This design was run with modified .lib files in place of the original ASAP7 PDK's. Gate delays, capacitances and power were changed (see the excerpt below), so these are not the results of the original ASAP7. The PDK's .lef, .gds and wire RC files are unchanged.

===== config.mk =====
export PLATFORM = asap7
export DESIGN_NAME = lms_tap_sequencer
export DESIGN_NICKNAME = d
export VERILOG_FILES = /design/src/rtl/lms_pkg.sv /design/src/rtl/lms_strobe_delay.sv /design/src/rtl/lms_tap_sequencer.sv
export SDC_FILE = /design/constraint.sdc
export NUM_CORES = 1
export LEC_CHECK = 0
export BUFFER_PORTS_ARGS = -buffer_cell BUFx4_ASAP7_75t_R
export CAP_MARGIN = 0
export CORE_MARGIN = 1.2
export CORE_UTILIZATION = 43
export CORNER = TC
export CTS_BUF_LIST = BUFx4_ASAP7_75t_R BUFx8_ASAP7_75t_R BUFx16f_ASAP7_75t_R
export DETAILED_ROUTE_END_ITERATION = 8
export PLACE_DENSITY_LB_ADDON = 0.2
export SETUP_SLACK_MARGIN = 2.0
export SLEW_MARGIN = 20
export SYNTH_ARGS = -nofsm -noshare
export SYNTH_HDL_FRONTEND = slang
export SYNTH_SLANG_ARGS = --single-unit
export TC_NLDM_LIB_FILES = /design/modified/asap7sc7p5t_AO_RVT_TT_nldm_211120.lib /design/modified/asap7sc7p5t_INVBUF_RVT_TT_nldm_220122.lib /design/modified/asap7sc7p5t_OA_RVT_TT_nldm_211120.lib /design/modified/asap7sc7p5t_SIMPLE_RVT_TT_nldm_211120.lib /design/modified/asap7sc7p5t_SEQ_RVT_TT_nldm_220123.lib

===== constraint.sdc =====
# times in ps, capacitances in fF
create_clock -name clk_in -period 320 [get_ports clk_in]
set_clock_uncertainty 5 [all_clocks]
set_input_delay 64 -clock clk_in [delete_from_list [all_inputs] [get_ports clk_in]]
set_output_delay 64 -clock clk_in [all_outputs]
set_load 3 [all_outputs]

===== src/rtl/lms_pkg.sv =====
// Shared definitions for the LMS tap sequencer: state encoding, default geometry
// and the address-width helper.
package lms_pkg;

  localparam int NUM_TAPS_DEF = 32;
  localparam int MEM_LAT_DEF  = 1;

  typedef enum logic [2:0] {
    S_IDLE,
    S_LOAD,
    S_FILTER,
    S_FDRAIN,
    S_ERROR,
    S_UPDATE,
    S_UDRAIN
  } state_t;

  function automatic int addr_w(input int n);
    return $clog2(n);
  endfunction

endpackage


===== src/rtl/lms_strobe_delay.sv =====
// DEPTH-stage shift register carrying {strobe, address}, used to align issue-time
// strobes with the read data coming back from the external memories.
module lms_strobe_delay #(
  parameter int unsigned DEPTH = 1,
  parameter int unsigned AW    = 5
) (
  input  logic          clk,
  input  logic          rst,
  input  logic          strobe,
  input  logic [AW-1:0] addr,
  output logic          strobe_dly,
  output logic [AW-1:0] addr_dly
);

  logic [AW:0] pipe [DEPTH];

  always_ff @(posedge clk) begin
    if (rst) begin
      for (int unsigned i = 0; i < DEPTH; i++) begin
        pipe[i] <= '0;
      end
    end else begin
      pipe[0] <= {strobe, addr};
      for (int unsigned i = 1; i < DEPTH; i++) begin
        pipe[i] <= pipe[i-1];
      end
    end
  end

  assign {strobe_dly, addr_dly} = pipe[DEPTH-1];

endmodule


===== src/rtl/lms_tap_sequencer.sv =====
// Control sequencer for a single-MAC LMS adaptive FIR: per sample it writes the
// sample buffer, runs the filter pass, latches the error and optionally adapts weights.
module lms_tap_sequencer
  import lms_pkg::*;
#(
  parameter int NUM_TAPS = NUM_TAPS_DEF,
  parameter int MEM_LAT  = MEM_LAT_DEF
) (
  input  logic                          clk_in,
  input  logic                          rst_in,
  input  logic                          ready_in,
  input  logic                          adapt_en_in,
  output logic                          x_wr_en_out,
  output logic [addr_w(NUM_TAPS)-1:0]   x_wr_addr_out,
  output logic [addr_w(NUM_TAPS)-1:0]   x_rd_addr_out,
  output logic [addr_w(NUM_TAPS)-1:0]   w_rd_addr_out,
  output logic                          w_wr_en_out,
  output logic [addr_w(NUM_TAPS)-1:0]   w_wr_addr_out,
  output logic                          mac_clr_out,
  output logic                          mac_en_out,
  output logic                          err_latch_out,
  output logic                          y_valid_out,
  output logic                          busy_out,
  output logic                          overrun_out,
  output logic [7:0]                    overrun_cnt_out
);

  localparam int AW = addr_w(NUM_TAPS);
  localparam logic [AW-1:0] LAST_TAP = AW'(NUM_TAPS - 1);
  localparam logic [AW-1:0] LAST_LAT = AW'(MEM_LAT - 1);

  state_t        state, state_next;
  logic [AW-1:0] cnt, cnt_next;
  logic [AW-1:0] head, head_next;

  logic          filter_issue, update_issue;
  logic          issuing;
  logic          x_wr_en_d, mac_clr_d, err_latch_d, busy_d, overrun_d;
  logic [AW-1:0] x_wr_addr_d, x_rd_addr_d, w_rd_addr_d;
  logic [7:0]    overrun_cnt_d;
  logic [AW-1:0] mac_pipe_addr, upd_pipe_addr, mac_tap_unused;

  always_ff @(posedge clk_in) begin
    if (rst_in) begin
      state <= S_IDLE;
      cnt   <= '0;
      head  <= '0;
    end else begin
      state <= state_next;
      cnt   <= cnt_next;
      head  <= head_next;
    end
  end

  always_comb begin
    state_next = state;
    cnt_next   = cnt;
    head_next  = head;
    case (state)
      S_IDLE: if (ready_in) state_next = S_LOAD;
      S_LOAD: begin
        state_next = S_FILTER;
        cnt_next   = '0;
      end
      S_FILTER: begin
        if (cnt == LAST_TAP) begin
          state_next = S_FDRAIN;
          cnt_next   = '0;
        end else begin
          cnt_next = cnt + AW'(1);
        end
      end
      S_FDRAIN: begin
        if (cnt == LAST_LAT) begin
          state_next = S_ERROR;
          cnt_next   = '0;
        end else begin
          cnt_next = cnt + AW'(1);
        end
      end
      S_ERROR: begin
        cnt_next = '0;
        if (adapt_en_in) begin
          state_next = S_UPDATE;
        end else begin
          state_next = S_IDLE;
          head_next  = head + AW'(1);
        end
      end
      S_UPDATE: begin
        if (cnt == LAST_TAP) begin
          state_next = S_UDRAIN;
          cnt_next   = '0;
        end else begin
          cnt_next = cnt + AW'(1);
        end
      end
      S_UDRAIN: begin
        if (cnt == LAST_LAT) begin
          state_next = S_IDLE;
          cnt_next   = '0;
          head_next  = head + AW'(1);
        end else begin
          cnt_next = cnt + AW'(1);
        end
      end
      default: begin
        state_next = S_IDLE;
        cnt_next   = '0;
      end
    endcase

    // Outputs are decoded from the upcoming state so they register alongside it.
    issuing       = (state_next == S_FILTER) || (state_next == S_UPDATE);
    x_wr_en_d     = (state_next == S_LOAD);
    mac_clr_d     = (state_next == S_LOAD);
    x_wr_addr_d   = x_wr_en_d ? head : '0;
    x_rd_addr_d   = issuing ? (head - cnt_next) : '0;
    w_rd_addr_d   = issuing ? cnt_next : '0;
    err_latch_d   = (state_next == S_ERROR);
    busy_d        = (state_next != S_IDLE);
    overrun_d     = ready_in && (state != S_IDLE);
    overrun_cnt_d = overrun_cnt_out;
    if (overrun_d && (overrun_cnt_out != 8'hFF)) overrun_cnt_d = overrun_cnt_out + 8'd1;
  end

  always_ff @(posedge clk_in) begin
    if (rst_in) begin
      x_wr_en_out     <= 1'b0;
      x_wr_addr_out   <= '0;
      x_rd_addr_out   <= '0;
      w_rd_addr_out   <= '0;
      mac_clr_out     <= 1'b0;
      err_latch_out   <= 1'b0;
      y_valid_out     <= 1'b0;
      busy_out        <= 1'b0;
      overrun_out     <= 1'b0;
      overrun_cnt_out <= '0;
      filter_issue    <= 1'b0;
      update_issue    <= 1'b0;
    end else begin
      x_wr_en_out     <= x_wr_en_d;
      x_wr_addr_out   <= x_wr_addr_d;
      x_rd_addr_out   <= x_rd_addr_d;
      w_rd_addr_out   <= w_rd_addr_d;
      mac_clr_out     <= mac_clr_d;
      err_latch_out   <= err_latch_d;
      y_valid_out     <= err_latch_d;
      busy_out        <= busy_d;
      overrun_out     <= overrun_d;
      overrun_cnt_out <= overrun_cnt_d;
      filter_issue    <= (state_next == S_FILTER);
      update_issue    <= (state_next == S_UPDATE);
    end
  end

  assign mac_pipe_addr = filter_issue ? w_rd_addr_out : '0;
  assign upd_pipe_addr = update_issue ? w_rd_addr_out : '0;

  lms_strobe_delay #(
    .DEPTH (MEM_LAT),
    .AW    (AW)
  ) u_mac_delay (
    .clk        (clk_in),
    .rst        (rst_in),
    .strobe     (filter_issue),
    .addr       (mac_pipe_addr),
    .strobe_dly (mac_en_out),
    .addr_dly   (mac_tap_unused)
  );

  lms_strobe_delay #(
    .DEPTH (MEM_LAT),
    .AW    (AW)
  ) u_wr_delay (
    .clk        (clk_in),
    .rst        (rst_in),
    .strobe     (update_issue),
    .addr       (upd_pipe_addr),
    .strobe_dly (w_wr_en_out),
    .addr_dly   (w_wr_addr_out)
  );

endmodule


===== asap7_excerpts/config.mk =====
# Excerpt of asap7/config.mk
# A value set with ?= is a default, which the design's own settings replace.
export DONT_USE_CELLS          = *x1p*_ASAP7* *xp*_ASAP7*
export DONT_USE_CELLS          += SDF* ICG*
export PLACE_DENSITY ?= 0.60
export MIN_ROUTING_LAYER       ?= M2
export MIN_CLK_ROUTING_LAYER   ?= M4
export MAX_ROUTING_LAYER       ?= M7

===== asap7_excerpts/tech.lef =====
# Excerpt of asap7/lef/asap7_tech_1x_201209.lef
LAYER M2
  TYPE ROUTING ;
  DIRECTION HORIZONTAL ;
  WIDTH 0.018 ;
  PITCH 0.045 0.036 ;
END M2
LAYER M3
  TYPE ROUTING ;
  DIRECTION VERTICAL ;
  PITCH 0.036 ;
  WIDTH 0.018 ;
END M3
LAYER M4
  TYPE ROUTING ;
  DIRECTION HORIZONTAL ;
  PITCH 0.048 ;
  WIDTH 0.024 ;
END M4
LAYER M5
  TYPE ROUTING ;
  DIRECTION VERTICAL ;
  PITCH 0.048 ;
  WIDTH 0.024 ;
END M5
LAYER M6
  TYPE ROUTING ;
  DIRECTION HORIZONTAL ;
  PITCH 0.064 ;
  WIDTH 0.032 ;
END M6
LAYER M7
  TYPE ROUTING ;
  DIRECTION VERTICAL ;
  PITCH 0.064 ;
  WIDTH 0.032 ;
  TYPE ROUTING ;
  DIRECTION VERTICAL ;
END M7
# Excerpt of asap7/lef/asap7sc7p5t_28_R_1x_220121a.lef
SITE asap7sc7p5t
  CLASS CORE ;
  SIZE 0.054 BY 0.270 ;
END asap7sc7p5t

===== asap7_excerpts/setRC.tcl =====
# Excerpt of asap7/setRC.tcl
# Resistance in kohm and capacitance in fF, per um of wire. Final timing uses extracted values instead.
set_layer_rc -layer M2 -resistance 4.62311E-02 -capacitance 1.84542E-01
set_layer_rc -layer M3 -resistance 3.63251E-02 -capacitance 1.53955E-01
set_layer_rc -layer M4 -resistance 2.03083E-02 -capacitance 1.89434E-01
set_layer_rc -layer M5 -resistance 1.93005E-02 -capacitance 1.71593E-01
set_layer_rc -layer M6 -resistance 1.18619E-02 -capacitance 1.76146E-01
set_layer_rc -layer M7 -resistance 1.25311E-02 -capacitance 1.47030E-01
set_wire_rc -signal -resistance 3.23151E-02 -capacitance 1.73323E-01
set_wire_rc -clock -resistance 5.13971E-02 -capacitance 1.44549E-01

===== asap7_excerpts/modified/cells.lib =====
/* modified .lib (not the original values) */
/* An excerpt, not the whole library; the values are the modified ones that the flow read. Cells:
   for some kinds of gate, the type with the most instances after synthesis (run 1). It also covers
   part of the worst setup path after layout (run 1). Some of that path's arcs have their delay
   table, with only the index points near the path's slews and loads. Of an arc's conditions, only
   those that set its delay on the path are kept. Further tables are examples, with their first few
   index points only. All files have the units and conditions of the first. Everything else is left
   out. */
/* /design/modified/asap7sc7p5t_AO_RVT_TT_nldm_211120.lib (modified) */
library (asap7sc7p5t_AO_RVT_TT_nldm_211120) {
  delay_model : table_lookup;
  capacitive_load_unit (1,ff);
  leakage_power_unit : "1pW";
  time_unit : "1ps";
  voltage_unit : "1V";
  nom_voltage : 0.7;
  lu_table_template (delay_template_7x7_x1) {
    variable_1 : input_net_transition;
    variable_2 : total_output_net_capacitance;
  }
  cell (AO21x1_ASAP7_75t_R) {
    area : 0.08748;
    leakage_power () {
      value : 109.2;
    }
    pin (Y) {
      direction : output;
      function : "(A1 * A2) + (B)";
      timing () {
        related_pin : "B";
        timing_sense : positive_unate;
        timing_type : combinational;
        when : "(!A1 * A2)";
        cell_fall (delay_template_7x7_x1) {
          index_1 ("5, 10, 20");
          index_2 ("2.88, 5.76");
          values ( \
            "16.3116, 21.7279", \
            "17.0091, 22.4286", \
            "18.4356, 23.8592" \
          );
        }
      }
    }
    pin (A1) {
      direction : input;
      capacitance : 0.533784;
    }
    pin (A2) {
      direction : input;
      capacitance : 0.547219;
    }
    pin (B) {
      direction : input;
      capacitance : 0.547908;
    }
  }
}
/* /design/modified/asap7sc7p5t_INVBUF_RVT_TT_nldm_220122.lib (modified) */
library (asap7sc7p5t_INVBUF_RVT_TT_nldm_211120) {
  lu_table_template (delay_template_7x7_x1) {
    variable_1 : input_net_transition;
    variable_2 : total_output_net_capacitance;
  }
  power_lut_template (power_template_7x7_x1) {
    variable_1 : input_transition_time;
    variable_2 : total_output_net_capacitance;
  }
  cell (BUFx2_ASAP7_75t_R) {
    area : 0.0729;
    leakage_power () {
      value : 103.684;
    }
    pin (Y) {
      direction : output;
      function : "A";
      timing () {
        related_pin : "A";
        timing_sense : positive_unate;
        timing_type : combinational;
        cell_rise (delay_template_7x7_x1) {
          index_1 ("5, 10, 20");
          index_2 ("1.44, 2.88, 5.76");
          values ( \
            "13.5399, 16.1908, 20.9678", \
            "14.9612, 17.5564, 22.4209", \
            "17.5441, 20.1569, 24.9127" \
          );
        }
      }
    }
    pin (A) {
      direction : input;
      capacitance : 0.496879;
    }
  }
  cell (INVx1_ASAP7_75t_R) {
    area : 0.04374;
    leakage_power () {
      value : 41.4386;
    }
    pin (Y) {
      direction : output;
      function : "!A";
      timing () {
        related_pin : "A";
        timing_sense : negative_unate;
        timing_type : combinational;
        cell_rise (delay_template_7x7_x1) {
          index_1 ("20, 40, 80");
          index_2 ("5.76, 11.52");
          values ( \
            "26.2906, 44.5839", \
            "32.3691, 50.6355", \
            "43.9989, 63.1421" \
          );
        }
      }
      internal_power () {
        related_pin : "A";
        rise_power (power_template_7x7_x1) {
          index_1 ("5, 10, 20");
          index_2 ("0.72, 1.44");
          values ( \
            "0.119144, 0.122262", \
            "0.113912, 0.116853", \
            "0.112078, 0.113937" \
          );
        }
      }
    }
    pin (A) {
      direction : input;
      capacitance : 0.495942;
    }
  }
}
/* /design/modified/asap7sc7p5t_OA_RVT_TT_nldm_211120.lib (modified) */
library (asap7sc7p5t_OA_RVT_TT_nldm_211120) {
  lu_table_template (delay_template_7x7_x1) {
    variable_1 : input_net_transition;
    variable_2 : total_output_net_capacitance;
  }
  cell (OAI21x1_ASAP7_75t_R) {
    area : 0.11664;
    leakage_power () {
      value : 147.089;
    }
    pin (Y) {
      direction : output;
      function : "(!A1 * !A2) + (!B)";
      timing () {
        related_pin : "A1";
        timing_sense : negative_unate;
        timing_type : combinational;
        cell_rise (delay_template_7x7_x1) {
          index_1 ("5, 10, 20");
          index_2 ("0.72, 1.44");
          values ( \
            "5.06248, 6.45889", \
            "5.80581, 7.21623", \
            "7.34765, 8.83127" \
          );
        }
      }
    }
    pin (A1) {
      direction : input;
      capacitance : 1.19027;
    }
    pin (A2) {
      direction : input;
      capacitance : 1.01917;
    }
    pin (B) {
      direction : input;
      capacitance : 1.33824;
    }
  }
}
/* /design/modified/asap7sc7p5t_SIMPLE_RVT_TT_nldm_211120.lib (modified) */
library (asap7sc7p5t_SIMPLE_RVT_TT_nldm_211120) {
  lu_table_template (delay_template_7x7_x1) {
    variable_1 : input_net_transition;
    variable_2 : total_output_net_capacitance;
  }
  power_lut_template (power_template_7x7_x1) {
    variable_1 : input_transition_time;
    variable_2 : total_output_net_capacitance;
  }
  cell (AND2x2_ASAP7_75t_R) {
    area : 0.08748;
    leakage_power () {
      value : 188.73;
    }
    pin (Y) {
      direction : output;
      function : "(A * B)";
    }
    pin (A) {
      direction : input;
      capacitance : 0.367328;
    }
    pin (B) {
      direction : input;
      capacitance : 0.400005;
    }
  }
  cell (AND2x4_ASAP7_75t_R) {
    area : 0.1458;
    pin (Y) {
      direction : output;
      function : "(A * B)";
      timing () {
        related_pin : "B";
        timing_sense : positive_unate;
        timing_type : combinational;
        cell_fall (delay_template_7x7_x1) {
          index_1 ("5, 10, 20");
          index_2 ("2.88, 5.76");
          values ( \
            "10.9897, 12.8089", \
            "11.9719, 13.8111", \
            "14.1512, 15.9865" \
          );
        }
      }
    }
    pin (A) {
      direction : input;
      capacitance : 0.777343;
    }
    pin (B) {
      direction : input;
      capacitance : 0.749677;
    }
  }
  cell (FAx1_ASAP7_75t_R) {
    area : 0.20412;
    leakage_power () {
      value : 205.823;
    }
    pin (CON) {
      direction : output;
      function : "(!A * !B) + (!A * !CI) + (!B * !CI)";
      timing () {
        related_pin : "CI";
        timing_sense : negative_unate;
        timing_type : combinational;
        when : "(!A * B)";
        cell_rise (delay_template_7x7_x1) {
          index_1 ("5, 10");
          index_2 ("0.72, 1.44, 2.88, 5.76");
          values ( \
            "12.5999, 16.564, 24.3303, 39.7142", \
            "13.6492, 17.5968, 25.3695, 40.8977" \
          );
        }
      }
    }
    pin (SN) {
      direction : output;
      function : "(A * B * !CI) + (A * !B * CI) + (!A * B * CI) + (!A * !B * !CI)";
    }
    pin (A) {
      direction : input;
      capacitance : 1.64426;
    }
    pin (B) {
      direction : input;
      capacitance : 1.79704;
    }
    pin (CI) {
      direction : input;
      capacitance : 1.34501;
    }
  }
  cell (NAND2x1_ASAP7_75t_R) {
    area : 0.08748;
    leakage_power () {
      value : 90.3231;
    }
    pin (Y) {
      direction : output;
      function : "(!A) + (!B)";
      timing () {
        related_pin : "A";
        timing_sense : negative_unate;
        timing_type : combinational;
        cell_rise (delay_template_7x7_x1) {
          index_1 ("5, 10");
          index_2 ("0.72, 1.44");
          values ( \
            "7.67905, 9.87256", \
            "8.94845, 11.214" \
          );
        }
      }
    }
    pin (A) {
      direction : input;
      capacitance : 0.762441;
    }
    pin (B) {
      direction : input;
      capacitance : 0.762555;
    }
  }
  cell (NOR2x1_ASAP7_75t_R) {
    area : 0.08748;
    leakage_power () {
      value : 64.8296;
    }
    pin (Y) {
      direction : output;
      function : "(!A * !B)";
      internal_power () {
        related_pin : "B";
        rise_power (power_template_7x7_x1) {
          index_1 ("5, 10, 20");
          index_2 ("0.72, 1.44");
          values ( \
            "0.383176, 0.390686", \
            "0.371028, 0.382583", \
            "0.362687, 0.368844" \
          );
        }
      }
    }
    pin (A) {
      direction : input;
      capacitance : 0.841142;
    }
    pin (B) {
      direction : input;
      capacitance : 0.854431;
    }
  }
  cell (NOR3x1_ASAP7_75t_R) {
    area : 0.16038;
    pin (Y) {
      direction : output;
      function : "(!A * !B * !C)";
      timing () {
        related_pin : "C";
        timing_sense : negative_unate;
        timing_type : combinational;
        cell_fall (delay_template_7x7_x1) {
          index_1 ("5, 10, 20");
          index_2 ("0.72, 1.44");
          values ( \
            "6.57502, 8.02698", \
            "7.51318, 8.96459", \
            "9.44272, 10.9077" \
          );
        }
      }
    }
    pin (A) {
      direction : input;
      capacitance : 1.10531;
    }
    pin (B) {
      direction : input;
      capacitance : 1.0737;
    }
    pin (C) {
      direction : input;
      capacitance : 1.03757;
    }
  }
  cell (OR3x1_ASAP7_75t_R) {
    area : 0.08748;
    leakage_power () {
      value : 123.483;
    }
    pin (Y) {
      direction : output;
      function : "(A) + (B) + (C)";
      timing () {
        related_pin : "A";
        timing_sense : positive_unate;
        timing_type : combinational;
        cell_rise (delay_template_7x7_x1) {
          index_1 ("5, 10");
          index_2 ("0.72, 1.44, 2.88");
          values ( \
            "10.6438, 13.092, 17.7446", \
            "11.9843, 14.4279, 19.0878" \
          );
        }
      }
    }
    pin (A) {
      direction : input;
      capacitance : 0.573764;
    }
    pin (B) {
      direction : input;
      capacitance : 0.53647;
    }
    pin (C) {
      direction : input;
      capacitance : 0.536748;
    }
  }
  cell (XNOR2x2_ASAP7_75t_R) {
    area : 0.16038;
    leakage_power () {
      value : 182.133;
    }
    pin (Y) {
      direction : output;
      function : "(A * B) + (!A * !B)";
    }
    pin (A) {
      direction : input;
      capacitance : 0.972655;
    }
    pin (B) {
      direction : input;
      capacitance : 0.940348;
    }
  }
  cell (XOR2x2_ASAP7_75t_R) {
    area : 0.16038;
    pin (Y) {
      direction : output;
      function : "(A * !B) + (!A * B)";
      timing () {
        related_pin : "B";
        timing_sense : negative_unate;
        timing_type : combinational;
        when : "A";
        cell_rise (delay_template_7x7_x1) {
          index_1 ("20, 40, 80");
          index_2 ("1.44, 2.88");
          values ( \
            "26.0402, 28.6554", \
            "30.0948, 32.7554", \
            "35.8811, 38.4948" \
          );
        }
      }
    }
    pin (A) {
      direction : input;
      capacitance : 0.920837;
    }
    pin (B) {
      direction : input;
      capacitance : 0.972031;
    }
  }
}
/* /design/modified/asap7sc7p5t_SEQ_RVT_TT_nldm_220123.lib (modified) */
library (asap7sc7p5t_SEQ_RVT_TT_nldm_220123) {
  lu_table_template (delay_template_7x7) {
    variable_1 : input_net_transition;
    variable_2 : total_output_net_capacitance;
  }
  power_lut_template (passive_power_template_7x1) {
    variable_1 : input_transition_time;
  }
  cell (DFFHQNx1_ASAP7_75t_R) {
    area : 0.2916;
    leakage_power () {
      value : 238.926;
    }
    pin (QN) {
      direction : output;
      function : "IQN";
      timing () {
        related_pin : "CLK";
        timing_sense : non_unate;
        timing_type : rising_edge;
        cell_fall (delay_template_7x7) {
          index_1 ("20, 40, 80");
          index_2 ("5.76, 11.52");
          values ( \
            "43.5389, 55.3001", \
            "46.748, 58.5179", \
            "51.1647, 62.9297" \
          );
        }
      }
    }
    pin (CLK) {
      direction : input;
      capacitance : 0.517462;
      internal_power () {
        when : "(!D * !QN)";
        fall_power (passive_power_template_7x1) {
          index_1 ("5, 10");
          values ( \
            "0.545145, 0.541885" \
          );
        }
      }
    }
    pin (D) {
      direction : input;
      capacitance : 0.609116;
    }
    ff (IQN,IQNN) {
      clocked_on : "CLK";
      next_state : "!D";
    }
  }
}

(results with the modified .lib)
* Use of the excerpt's cells after synthesis (run 1)
** Instances and area
- DFFHQNx1 :: number 49, area 14.288 µm²
- INVx1 :: number 48, area 2.100 µm²
- NOR2x1 :: number 19, area 1.662 µm²
- AND2x2 :: number 13, area 1.137 µm²
- NAND2x1 :: number 12, area 1.050 µm²
- BUFx2 :: number 10, area 0.729 µm²
- AND2x4 :: number 9, area 1.312 µm²
- OR3x1 :: number 9, area 0.787 µm²
- AO21x1 :: number 8, area 0.700 µm²
- OAI21x1 :: number 7, area 0.816 µm²
- XNOR2x2 :: number 5, area 0.802 µm²
- XOR2x2 :: number 3, area 0.481 µm²
- FAx1 :: number 2, area 0.408 µm²
- NOR3x1 :: number 1, area 0.160 µm²
- types not in the excerpt (18) :: number 57, area 6.488 µm²
- total :: number 252, area 32.922 µm²

* Worst setup path after layout (run 1), arc by arc
With extracted wires. A load is pins plus wire; the timer also models wire resistance, so a delay can differ from the table's value at that load.
** Start of the path
- Kind :: register to register
- Clock arrival at the launching flip-flop :: 45.4 ps
** Arc by arc
- DFFHQNx1 :: timing arc CLK->QN, transitions rise->fall, input wire delay 0.0 ps, input transition 23.8 ps, output load 9.41 fF, cell delay 51.2 ps
- INVx1 :: timing arc A->Y, transitions fall->rise, input wire delay 0.5 ps, input transition 46.2 ps, output load 6.92 fF, cell delay 37.6 ps
- MAJx2 :: timing arc A->Y, transitions rise->rise, input wire delay 0.6 ps, input transition 56.3 ps, output load 1.01 fF, cell delay 23.5 ps
- NOR3x1 :: timing arc C->Y, transitions rise->fall, input wire delay 0.0 ps, input transition 8.2 ps, output load 0.61 fF, cell delay 6.9 ps
- AO21x1 :: timing arc B->Y, transitions fall->fall, input wire delay 0.0 ps, input transition 11.2 ps, output load 3.05 fF, cell delay 17.3 ps
- AND2x2 :: timing arc B->Y, transitions fall->fall, input wire delay 0.4 ps, input transition 15.1 ps, output load 1.39 fF, cell delay 13.5 ps
- FAx1 :: timing arc CI->CON, transitions fall->rise, input wire delay 0.1 ps, input transition 6.1 ps, output load 2.26 fF, cell delay 21.2 ps
- FAx1 :: timing arc CI->CON, transitions rise->fall, input wire delay 0.1 ps, input transition 40.4 ps, output load 1.18 fF, cell delay 18.9 ps
- XOR2x2 :: timing arc B->Y, transitions fall->rise, input wire delay 0.2 ps, input transition 22.4 ps, output load 1.00 fF, cell delay 25.7 ps
- XNOR2x2 :: timing arc B->Y, transitions rise->fall, input wire delay 0.1 ps, input transition 7.5 ps, output load 0.80 fF, cell delay 22.9 ps
- AND2x4 :: timing arc B->Y, transitions fall->fall, input wire delay 0.1 ps, input transition 6.6 ps, output load 0.65 fF, cell delay 9.9 ps
** End of the path
- Arrival time :: 296.1 ps
- Required time :: 358.2 ps
- Setup slack :: 62.1 ps

(results with the modified .lib)
==> reports/results.ini, run 1 <==
[die]
die_y_um = 11.15
initial_core_util_pct = 45.24
die_area_um2 = 124.3
core_um2 = 72.77
rows = 31
ios = 40
chipWidth_um = 11.15

[place]
gp_congestion = 0.5100
placed_area_um2 = 37.46
port_buffers = 39
dp_hpwl_um = 368.4

[clock_network]
cts_buffers = 5
clk_transition_reported_paths_ps = 25
clock-root-buffer = BUFx4
cts_tree = built
clock_sinks = 49
holdBufCountCts = 0
clk_latency_ps = 46
ctsResizeCount = 0
cts_max_path_buffers = 2
cts_setup_buffers = 0
h-tree-depth = 2

[timing]
final.period_utilization_pct = 80.59
rsz0062_at_grt = false
worst_pin_slew_ps = 70.56
final-setup-viol-count = 0
tns_ps = 0
period_minus_slack_ps = 257.9
maxSlewHeadroom_pct = 77.95
final-max-slew-violation-count = 0
fmax_ghz = 3.878
hold_violations = 0

[synthesis]
seq_area_frac_synth_pct = 43.40
synth_fp_nets = 258
synth-seq-cells = 49
ys_types = 32
syn_inst = 252
yosysWarnings = 1
synth_flop_cell = DFFHQNx1
synth_area_per_cell_um2 = 0.1306
synth.cell_area_um2 = 32.92
ys_async_sr_fraction_pct = 0

[worst_setup_path]
cpPeakStageDelay_ps = 51
r2r_end = x_rd_addr_out[3]$_SDFF_PP0_
crit_fanout = 12
crit_path_cell_trace = INVx1, MAJx2, NOR3x1, AO21x1, AND2x2, FAx1, FAx1, XOR2x2, XNOR2x2, AND2x4
startpoint_type = flop
cp.required_ps = 358
reg2reg_slack_ps = 62
worst_r2r_path_depth = 10
cp-startpoint = state[2]$_SDFF_PP0_
end_kind = flop
cp_common_cell = FAx1
rr_startpoint = state[2]$_SDFF_PP0_
cp.arrival_ps = 296
critical_path_class = flop to flop
crit_end = x_rd_addr_out[3]$_SDFF_PP0_
cpMaxStageDelayCell = DFFHQNx1

[final_layout]
syn2layout_area_growth_pct = 16.30
drive_above_1_share_pct = 35.79
design_area_um2 = 38.29
diodes = 0
nets = 290

[pwr]
leakagePower_uw = 0.03723
p_per_area_nw_per_um2 = 9367
finalPower_uw = 358.6
ir_worst_vdd_v = 0.002227

[min_path]
holdCritPathClass = flop to flop

[drt]
num_vias = 1973
wl_per_cell_um = 1.398
firstDrtPassIters = 3
m2_length_um = 206
viasPerCell = 5.686
drtAntennaViolNets = 0
route.m3.wl_um = 214
top_layer = M5
drt_wl_total_um = 485
route.m4.wl_um = 55
drc = 0
drtIter0Drc = 40

[flow_run]
drv_cap = 0

[global_routing]
grt_start_max_net_pins = 17
grt_pass1_vias = 1854
grt_pass1_wl_um = 799
grt.overflow.total = 0
grt_use_total_pct = 4.884

[outcome]
outcome = completed

-- worst max-delay path, delay by kind of cell, from the launching register on --
kind                     cells  cell delay, ps
adder cells (fa/ha/maj)      3              64
AND/OR/NAND/NOR              3              30
XOR/XNOR                     2              49
flip-flops                   1              51
buffers and inverters        1              38
AO/OA/AOI/OAI                1              17
-- synth_stat cells (7+ instances only) --
cell type,instances,area (um^2)
AND2x2,13,1.137
AND2x4,9,1.312
AND3x1,10,0.8748
AO21x1,8,0.6998
BUFx2,10,0.7290
DFFHQNx1,49,14.29
INVx1,48,2.100
NAND2x1,12,1.050
NOR2x1,19,1.662
OAI21x1,7,0.8165
OR2x2,8,0.6998
OR3x1,9,0.7873
-- stage by stage --
stage / setup slack (ps) / std cells / hold slack, ps / utilization [%]
6_report: 62.12 / 347 / 19.48 / 52.61
5_1_grt: 52.47 / 347 / 21.12 / 52.61
4_1_cts: 64.23 / 347 / 20.64 / 52.61
3_5_place_dp: 68.42 / 339 / 20.79 / 51.47
3_3_place_gp: 71.88 / 339 / 20.48 / 51.47
2_1_floorplan: 83.17 / 252 / 20.26 / -
-- power breakdown --
group	leakage [uW]	internal, uW	switching, uW
logic	0.0253	34.0	27.5
registers	0.0112	178	6.84
clock network	0.000759	51.8	60.0
-- final cells by class --
cell class | count | area (um^2)
inverter | 48 | 2.100
clock buffer | 7 | 0.7144
timing repair buffer | 39 | 3.980
fill | 390 | 34.48
sequential | 49 | 14.29
tap | 62 | 1.808
multi-input combinational | 141 | 15.28
clock inverter | 1 | 0.1166
-- layer usage --
| layer | vias up | global-route usage, % |
|---|---|---|
| M3 | 87 | 9.111 |
| M6 | 0 | 0 |
| M1 | 853 | - |
| M5 | 0 | 1.413 |
| M7 | - | 0 |
| M4 | 19 | 2.567 |
| M2 | 1014 | 10.80 |
-- state kept, by name, summed over array words and instances (netlist names) --
signal / count
overrun_cnt_out: 8
u_wr_delay.pipe: 6
cnt: 5
head: 5
w_rd_addr_out: 5
x_rd_addr_out: 5
x_wr_addr_out: 5
state: 3
busy_out: 1
filter_issue: 1
mac_clr_out: 1
overrun_out: 1
u_mac_delay.pipe: 1
update_issue: 1
y_valid_out: 1
-- worst min path at each step --
stage | cells past startpoint | endpoint | from
finish | 1 | u_mac_delay.pipe[0][5]$_SDFF_PP0_ | filter_issue$_SDFF_PP0_
global route | 1 | u_mac_delay.pipe[0][5]$_SDFF_PP0_ | filter_issue$_SDFF_PP0_
CTS | 1 | u_mac_delay.pipe[0][5]$_SDFF_PP0_ | filter_issue$_SDFF_PP0_
detailed placement | 1 | u_mac_delay.pipe[0][5]$_SDFF_PP0_ | filter_issue$_SDFF_PP0_
global placement | 1 | u_mac_delay.pipe[0][5]$_SDFF_PP0_ | filter_issue$_SDFF_PP0_
floorplan | 1 | u_mac_delay.pipe[0][5]$_SDFF_PP0_ | filter_issue$_SDFF_PP0_
-- layout by cell type, fill, tap and decap left out, types with 8 or more instances in the layout --
cell,n
DFFHQNx1,49
INVx1,48
BUFx4,46
NOR2x1,19
AND2x2,13
NAND2x1,12
AND3x1,10
OR3x1,9
AND2x4,9
OR2x2,8
AO21x1,8
-- cells by family after synthesis --
group / share of synthesized area (%)
AO/OA/AOI/OAI: 13.02
XOR/XNOR: 3.897
adder cells (fa/ha/maj): 1.639
buffers and inverters: 10.19
flip-flops: 43.40
AND/OR/NAND/NOR: 27.86
Note: power is estimated with default switching activity, not from simulation.
==> run 2, diff against run 1 <==
==> constraint.sdc (replaced) <==
# times in ps, capacitances in fF
create_clock -name clk_in -period 270 [get_ports clk_in]
set_clock_uncertainty 5 [all_clocks]
set_input_delay 54 -clock clk_in [delete_from_list [all_inputs] [get_ports clk_in]]
set_output_delay 54 -clock clk_in [all_outputs]
set_load 3 [all_outputs]
(results with the modified .lib)
==> reports/results.ini, run 2 (synthesis results as in run 1) <==
[drt]
route.m4.wl_um = 59  ; +7.3%
wl_per_cell_um = 1.403  ; +0.41%
drtIter0Drc = 56  ; +40%
drtAntennaViolNets = 0  ; unchanged
num_vias = 1961  ; -0.61%
firstDrtPassIters = 2  ; -1
viasPerCell = 5.571  ; -2.0%
route.m3.wl_um = 225  ; +5.1%
drc = 0  ; unchanged
drt_wl_total_um = 494  ; +1.9%
m2_length_um = 198  ; -3.9%

[final_layout]
regMostFlops = overrun_cnt_out
final_common_cell = DFFHQNx1
syn2layout_area_growth_pct = 18.11
drive_above_1_share_pct = 36.90  ; +1.1 points
fillCellCount = 379  ; -2.8%
nets = 295  ; +1.7%
diodes = 0  ; unchanged
largest_reg_flops = 8  ; unchanged
finalNonFillerCells = 352  ; +1.4%
final_core_util_pct = 53.44  ; +0.82 points
reg_top3 = overrun_cnt_out x8, u_wr_delay.pipe x6
layout_common_cells = DFFHQNx1 (49), INVx1 (48), BUFx4 (45)

[global_routing]
grt_start_max_net_pins = 16  ; -1
grt_pass1_wl_um = 803  ; +0.50%
grt_pass1_vias = 1808  ; -2.5%
grt_use_total_pct = 4.942  ; +0.059 points
grt.overflow.total = 0  ; unchanged

[pwr]
finalPower_uw = 449.3  ; +25%
ir_worst_vdd_v = 0.004267  ; +92%
leakagePower_uw = 0.03812  ; +2.4%
p_per_area_nw_per_um2 = 11550  ; +23%

[timing]
maxSlewHeadroom_pct = 77.37  ; -0.58 points
fmax_ghz = 4.113  ; +6.1%
period_minus_slack_ps = 243.1  ; -14.73 ps
hold_violations = 0  ; unchanged
worst_pin_slew_ps = 72.42  ; +1.865 ps
rsz0062_at_grt = false
finalWorstSetupSlack_ps = 26.86  ; -35.27 ps
tns_ps = 0  ; unchanged
final-max-slew-violation-count = 0  ; unchanged
final.period_utilization_pct = 90.05  ; +9.5 points
final-setup-viol-count = 0  ; unchanged

[clock_network]
ctsResizeCount = 0  ; unchanged
cts_setup_buffers = 0  ; unchanged
clock_sinks = 49  ; unchanged
cts_tree = built
clk_transition_reported_paths_ps = 22  ; -2 ps
h-tree-depth = 2  ; unchanged
clk_latency_ps = 45  ; about the same
cts_buffers = 5  ; unchanged
cts_max_path_buffers = 2  ; unchanged
clock-root-buffer = BUFx4
holdBufCountCts = 0  ; unchanged

[die]
die_area_um2 = 124.3  ; unchanged
die_y_um = 11.15  ; unchanged
rows = 31  ; unchanged
chipWidth_um = 11.15  ; unchanged
ios = 40  ; unchanged
initial_core_util_pct = 45.24  ; unchanged
core_um2 = 72.77  ; unchanged

[worst_setup_path]
cp.arrival_ps = 281  ; -15 ps
startpoint_type = flop
cp.required_ps = 308  ; -50 ps
end_kind = flop
critical_path_class = flop to flop
crit_fanout = 8  ; -4
reg2reg_slack_ps = 27  ; -35 ps

[place]
port_buffers = 39  ; unchanged
place_ws_ps = 31.14  ; -37.28 ps
dp.cells = 344  ; +1.5%
dp_hpwl_um = 381.2  ; +3.5%
gp_congestion = 0.5402  ; +5.9%

[flow_run]
drv_cap = 0  ; unchanged

[outcome]
outcome = completed

[min_path]
holdCritPathClass = flop to flop

## run 2: changes by cell type in the layout (fill, tap and decap cells not counted), sizes merged
| cell | change |
|---|---|
| BUF | +5 |
## run 2: worst paths after layout
path / cells past startpoint / end / start
max: 10 / x_rd_addr_out[3]$_SDFF_PP0_ / cnt[2]$_SDFF_PP0_
min: 1 / u_mac_delay.pipe[0][5]$_SDFF_PP0_ / filter_issue$_SDFF_PP0_
max reg2reg: 10 / x_rd_addr_out[3]$_SDFF_PP0_ / cnt[2]$_SDFF_PP0_
min reg2reg: 1 / u_mac_delay.pipe[0][5]$_SDFF_PP0_ / filter_issue$_SDFF_PP0_
## run 2: critical path, stage by stage, from the launching register on
cell and delay [ps]:
DFFHQNx1 41, AND5x1 40, MAJx2 21, NOR3x1 7, AO21x1 16, AND2x2 13, FAx1 21, FAx1 18
XOR2x2 25, XNOR2x2 23, AND2x4 10
## run 2: through the flow
stage / instance area, um^2 / hold slack (ps)
floorplan: 32.92 / 20.26
global placement: 37.89 / 20.55
detailed placement: 37.89 / 20.79
CTS: 38.88 / 20.47
global route: 38.88 / 21.05
finish: 38.88 / 20.36
## run 2: report_power, final
| part | internal, uW | switching [uW] | leakage [uW] | total, uW |
|---|---|---|---|---|
| combinational | 42.9 | 37.4 | 0.0260 | 80.3 |
| sequential | 211 | 3.40 | 0.0112 | 215 |
| clock | 82.7 | 71.4 | 0.000975 | 154 |
| total | 337 | 112 | 0.0381 | 449 |
## run 2: cell type report
type                            count  area (um^2)  area share [%]
Inverter                           48        2.100           5.399
Timing Repair Buffer               44        4.418           11.36
Tap cell                           62        1.808           4.649
Multi-Input combinational cell    141        15.28           39.29
Clock buffer                        7       0.9331           2.400
Sequential cell                    49        14.29           36.75
Clock inverter                      1      0.05832          0.1500
## run 2: metal layers
layer  part of all wire (%)  global-route usage [%]
M7                        0                       0
M6                        0                       0
M5                      2.2                   1.345
M4                       12                   2.697
M3                       46                   9.609
M2                       40                   10.46
==> run 3, diff against run 2 <==
--- a/config.mk
+++ b/config.mk
@@ -12,6 +12,7 @@
 export CORNER = TC
 export CTS_BUF_LIST = BUFx4_ASAP7_75t_R BUFx8_ASAP7_75t_R BUFx16f_ASAP7_75t_R
 export DETAILED_ROUTE_END_ITERATION = 8
+export GPL_ROUTABILITY_DRIVEN = 0
 export PLACE_DENSITY_LB_ADDON = 0.2
 export SETUP_SLACK_MARGIN = 2.0
 export SLEW_MARGIN = 20
==> constraint.sdc (replaced) <==
# times in ps, capacitances in fF
create_clock -name clk_in -period 234 [get_ports clk_in]
set_clock_uncertainty 5 [all_clocks]
set_input_delay 46.8 -clock clk_in [delete_from_list [all_inputs] [get_ports clk_in]]
set_output_delay 46.8 -clock clk_in [all_outputs]
set_load 3 [all_outputs]
(results with the modified .lib)
==> reports/results.ini, run 3 (synthesis results as in run 1) <==
[timing]
rsz0062_at_grt = false
hold_violations = 0  ; unchanged
worst_pin_slew_ps = 73.01  ; +0.5820 ps
tns_ps = 0  ; unchanged
final-max-slew-violation-count = 0  ; unchanged
maxSlewHeadroom_pct = 77.19  ; -0.18 points
final.period_utilization_pct = 93.04  ; +3.0 points
fin_hold_ws_ps = 16.81  ; -3.547 ps
period_minus_slack_ps = 217.7  ; -25.44 ps
fmax_ghz = 4.593  ; +12%
final-setup-viol-count = 0  ; unchanged

[die]
rows = 31  ; unchanged
core_um2 = 72.77  ; unchanged
chipWidth_um = 11.15  ; unchanged
die_y_um = 11.15  ; unchanged
ios = 40  ; unchanged
initial_core_util_pct = 45.24  ; unchanged
die_area_um2 = 124.3  ; unchanged

[worst_setup_path]
critical_path_class = flop to flop
crit_fanout = 4  ; -4
cp.arrival_ps = 257  ; -24 ps
end_kind = flop
cp.required_ps = 273  ; -35 ps
startpoint_type = flop

[final_layout]
regArea_um2 = 14.29  ; unchanged
nets = 301  ; +2.0%
layout_common_cells = DFFHQNx1 (49), INVx1 (48), BUFx4 (44)
fillCellCount = 386  ; +1.8%
drive_above_1_share_pct = 38.51  ; +1.6 points
design_area_um2 = 39.64  ; +1.9%
reg_top3 = overrun_cnt_out x8, u_wr_delay.pipe x6
diodes = 0  ; unchanged
regMostFlops = overrun_cnt_out
largest_reg_flops = 8  ; unchanged
syn2layout_area_growth_pct = 20.41
final_common_cell = DFFHQNx1
multi_input_area_um2 = 15.45  ; +1.1%

[drt]
drtIter0Drc = 16  ; -71%
wl_per_cell_um = 1.385  ; -1.3%
viasPerCell = 5.668  ; +1.7%
drt_wl_total_um = 496  ; +0.40%
drc = 0  ; unchanged
num_vias = 2029  ; +3.5%
firstDrtPassIters = 2  ; unchanged
drtAntennaViolNets = 0  ; unchanged

[flow_run]
drv_cap = 0  ; unchanged

[pwr]
leakagePower_uw = 0.03880  ; +1.8%
p_per_area_nw_per_um2 = 12480  ; +8.0%
ir_worst_vdd_v = 0.003208  ; -25%

[place]
port_buffers = 39  ; unchanged
placed_area_um2 = 38.59  ; +1.8%
dp_hpwl_um = 388.7  ; +2.0%

[clock_network]
h-tree-depth = 2  ; unchanged
cts_setup_buffers = 0  ; unchanged
clock-root-buffer = BUFx4
cts_tree = built
clk_latency_ps = 46  ; about the same
cts_max_path_buffers = 2  ; unchanged
holdBufCountCts = 0  ; unchanged
cts_buffers = 5  ; unchanged
clk_transition_reported_paths_ps = 25  ; +3 ps
clock_sinks = 49  ; unchanged
ctsResizeCount = 0  ; unchanged

[global_routing]
grt_use_total_pct = 5.039  ; +0.097 points
grt_pass1_vias = 1935  ; +7.0%
grt_start_max_net_pins = 17  ; +1
grt.overflow.total = 0  ; unchanged
grt_pass1_wl_um = 827  ; +3.0%

[outcome]
outcome = completed

[min_path]
holdCritPathClass = primary input to flop

run 3: cell types whose count changed in the layout (fill, tap and decap cells not counted), sizes merged:
cell / change
INV: +1
BUF: +4
CKINVDC: +1
run 3: metal layers:
metal	track usage [%]	routed length, um	vias up	share of wire, %
M5	1.177	9	0	1.8
M6	0	0	0	0
M7	0	0	-	0
M3	9.933	233	86	47
M4	2.567	50	14	10
M2	10.84	204	1054	41
M1	-	-	875	-
run 3: stage by stage:
stage / total power (uW) / setup WS, ps / utilization, % / instances
finish: 494.9 / 16.30 / 54.48 / 358
global route: 510.2 / 6.332 / 54.48 / 358
CTS: 500.0 / 15.32 / 54.48 / 358
detailed placement: 358.7 / 18.36 / 53.04 / 350
global placement: 358.5 / 19.57 / 53.04 / 350
floorplan: 340.0 / 6.110 / - / 252
run 3: worst max-delay path, stage by stage (launching register included):
cell      delay (ps)
DFFHQNx1          40
AND5x2            27
MAJx2             16
NOR3x1             7
AO21x1            13
AND2x2            12
FAx1              20
FAx1              18
XOR2x2            25
XNOR2x2           23
AND2x4            10
run 3: power breakdown:
part           switching [uW]  internal [uW]
clock                    88.9           57.9
combinational            43.6           55.3
sequential               5.21            244
total                     138            357
run 3: cell type report:
| class | instances | area share [%] |
|---|---|---|
| Clock buffer | 5 | 1.287 |
| Inverter | 48 | 5.296 |
| Tap cell | 62 | 4.561 |
| Timing Repair Buffer | 50 | 12.47 |
| Sequential cell | 49 | 36.04 |
| Clock inverter | 3 | 1.361 |
| Multi-Input combinational cell | 141 | 38.98 |
run 3: final timing paths:
| path | cells past startpoint | from | slack (ps) | endpoint |
|---|---|---|---|---|
| worst max-delay path | 10 | cnt[3]$_SDFF_PP0_ | 16 | x_rd_addr_out[3]$_SDFF_PP0_ |
| worst min-delay path | 2 | rst_in | 17 | busy_out$_SDFF_PP0_ |
| worst max register to register | 10 | cnt[3]$_SDFF_PP0_ | 16 | x_rd_addr_out[3]$_SDFF_PP0_ |
| worst min register to register | 1 | filter_issue$_SDFF_PP0_ | 20 | u_mac_delay.pipe[0][5]$_SDFF_PP0_ |
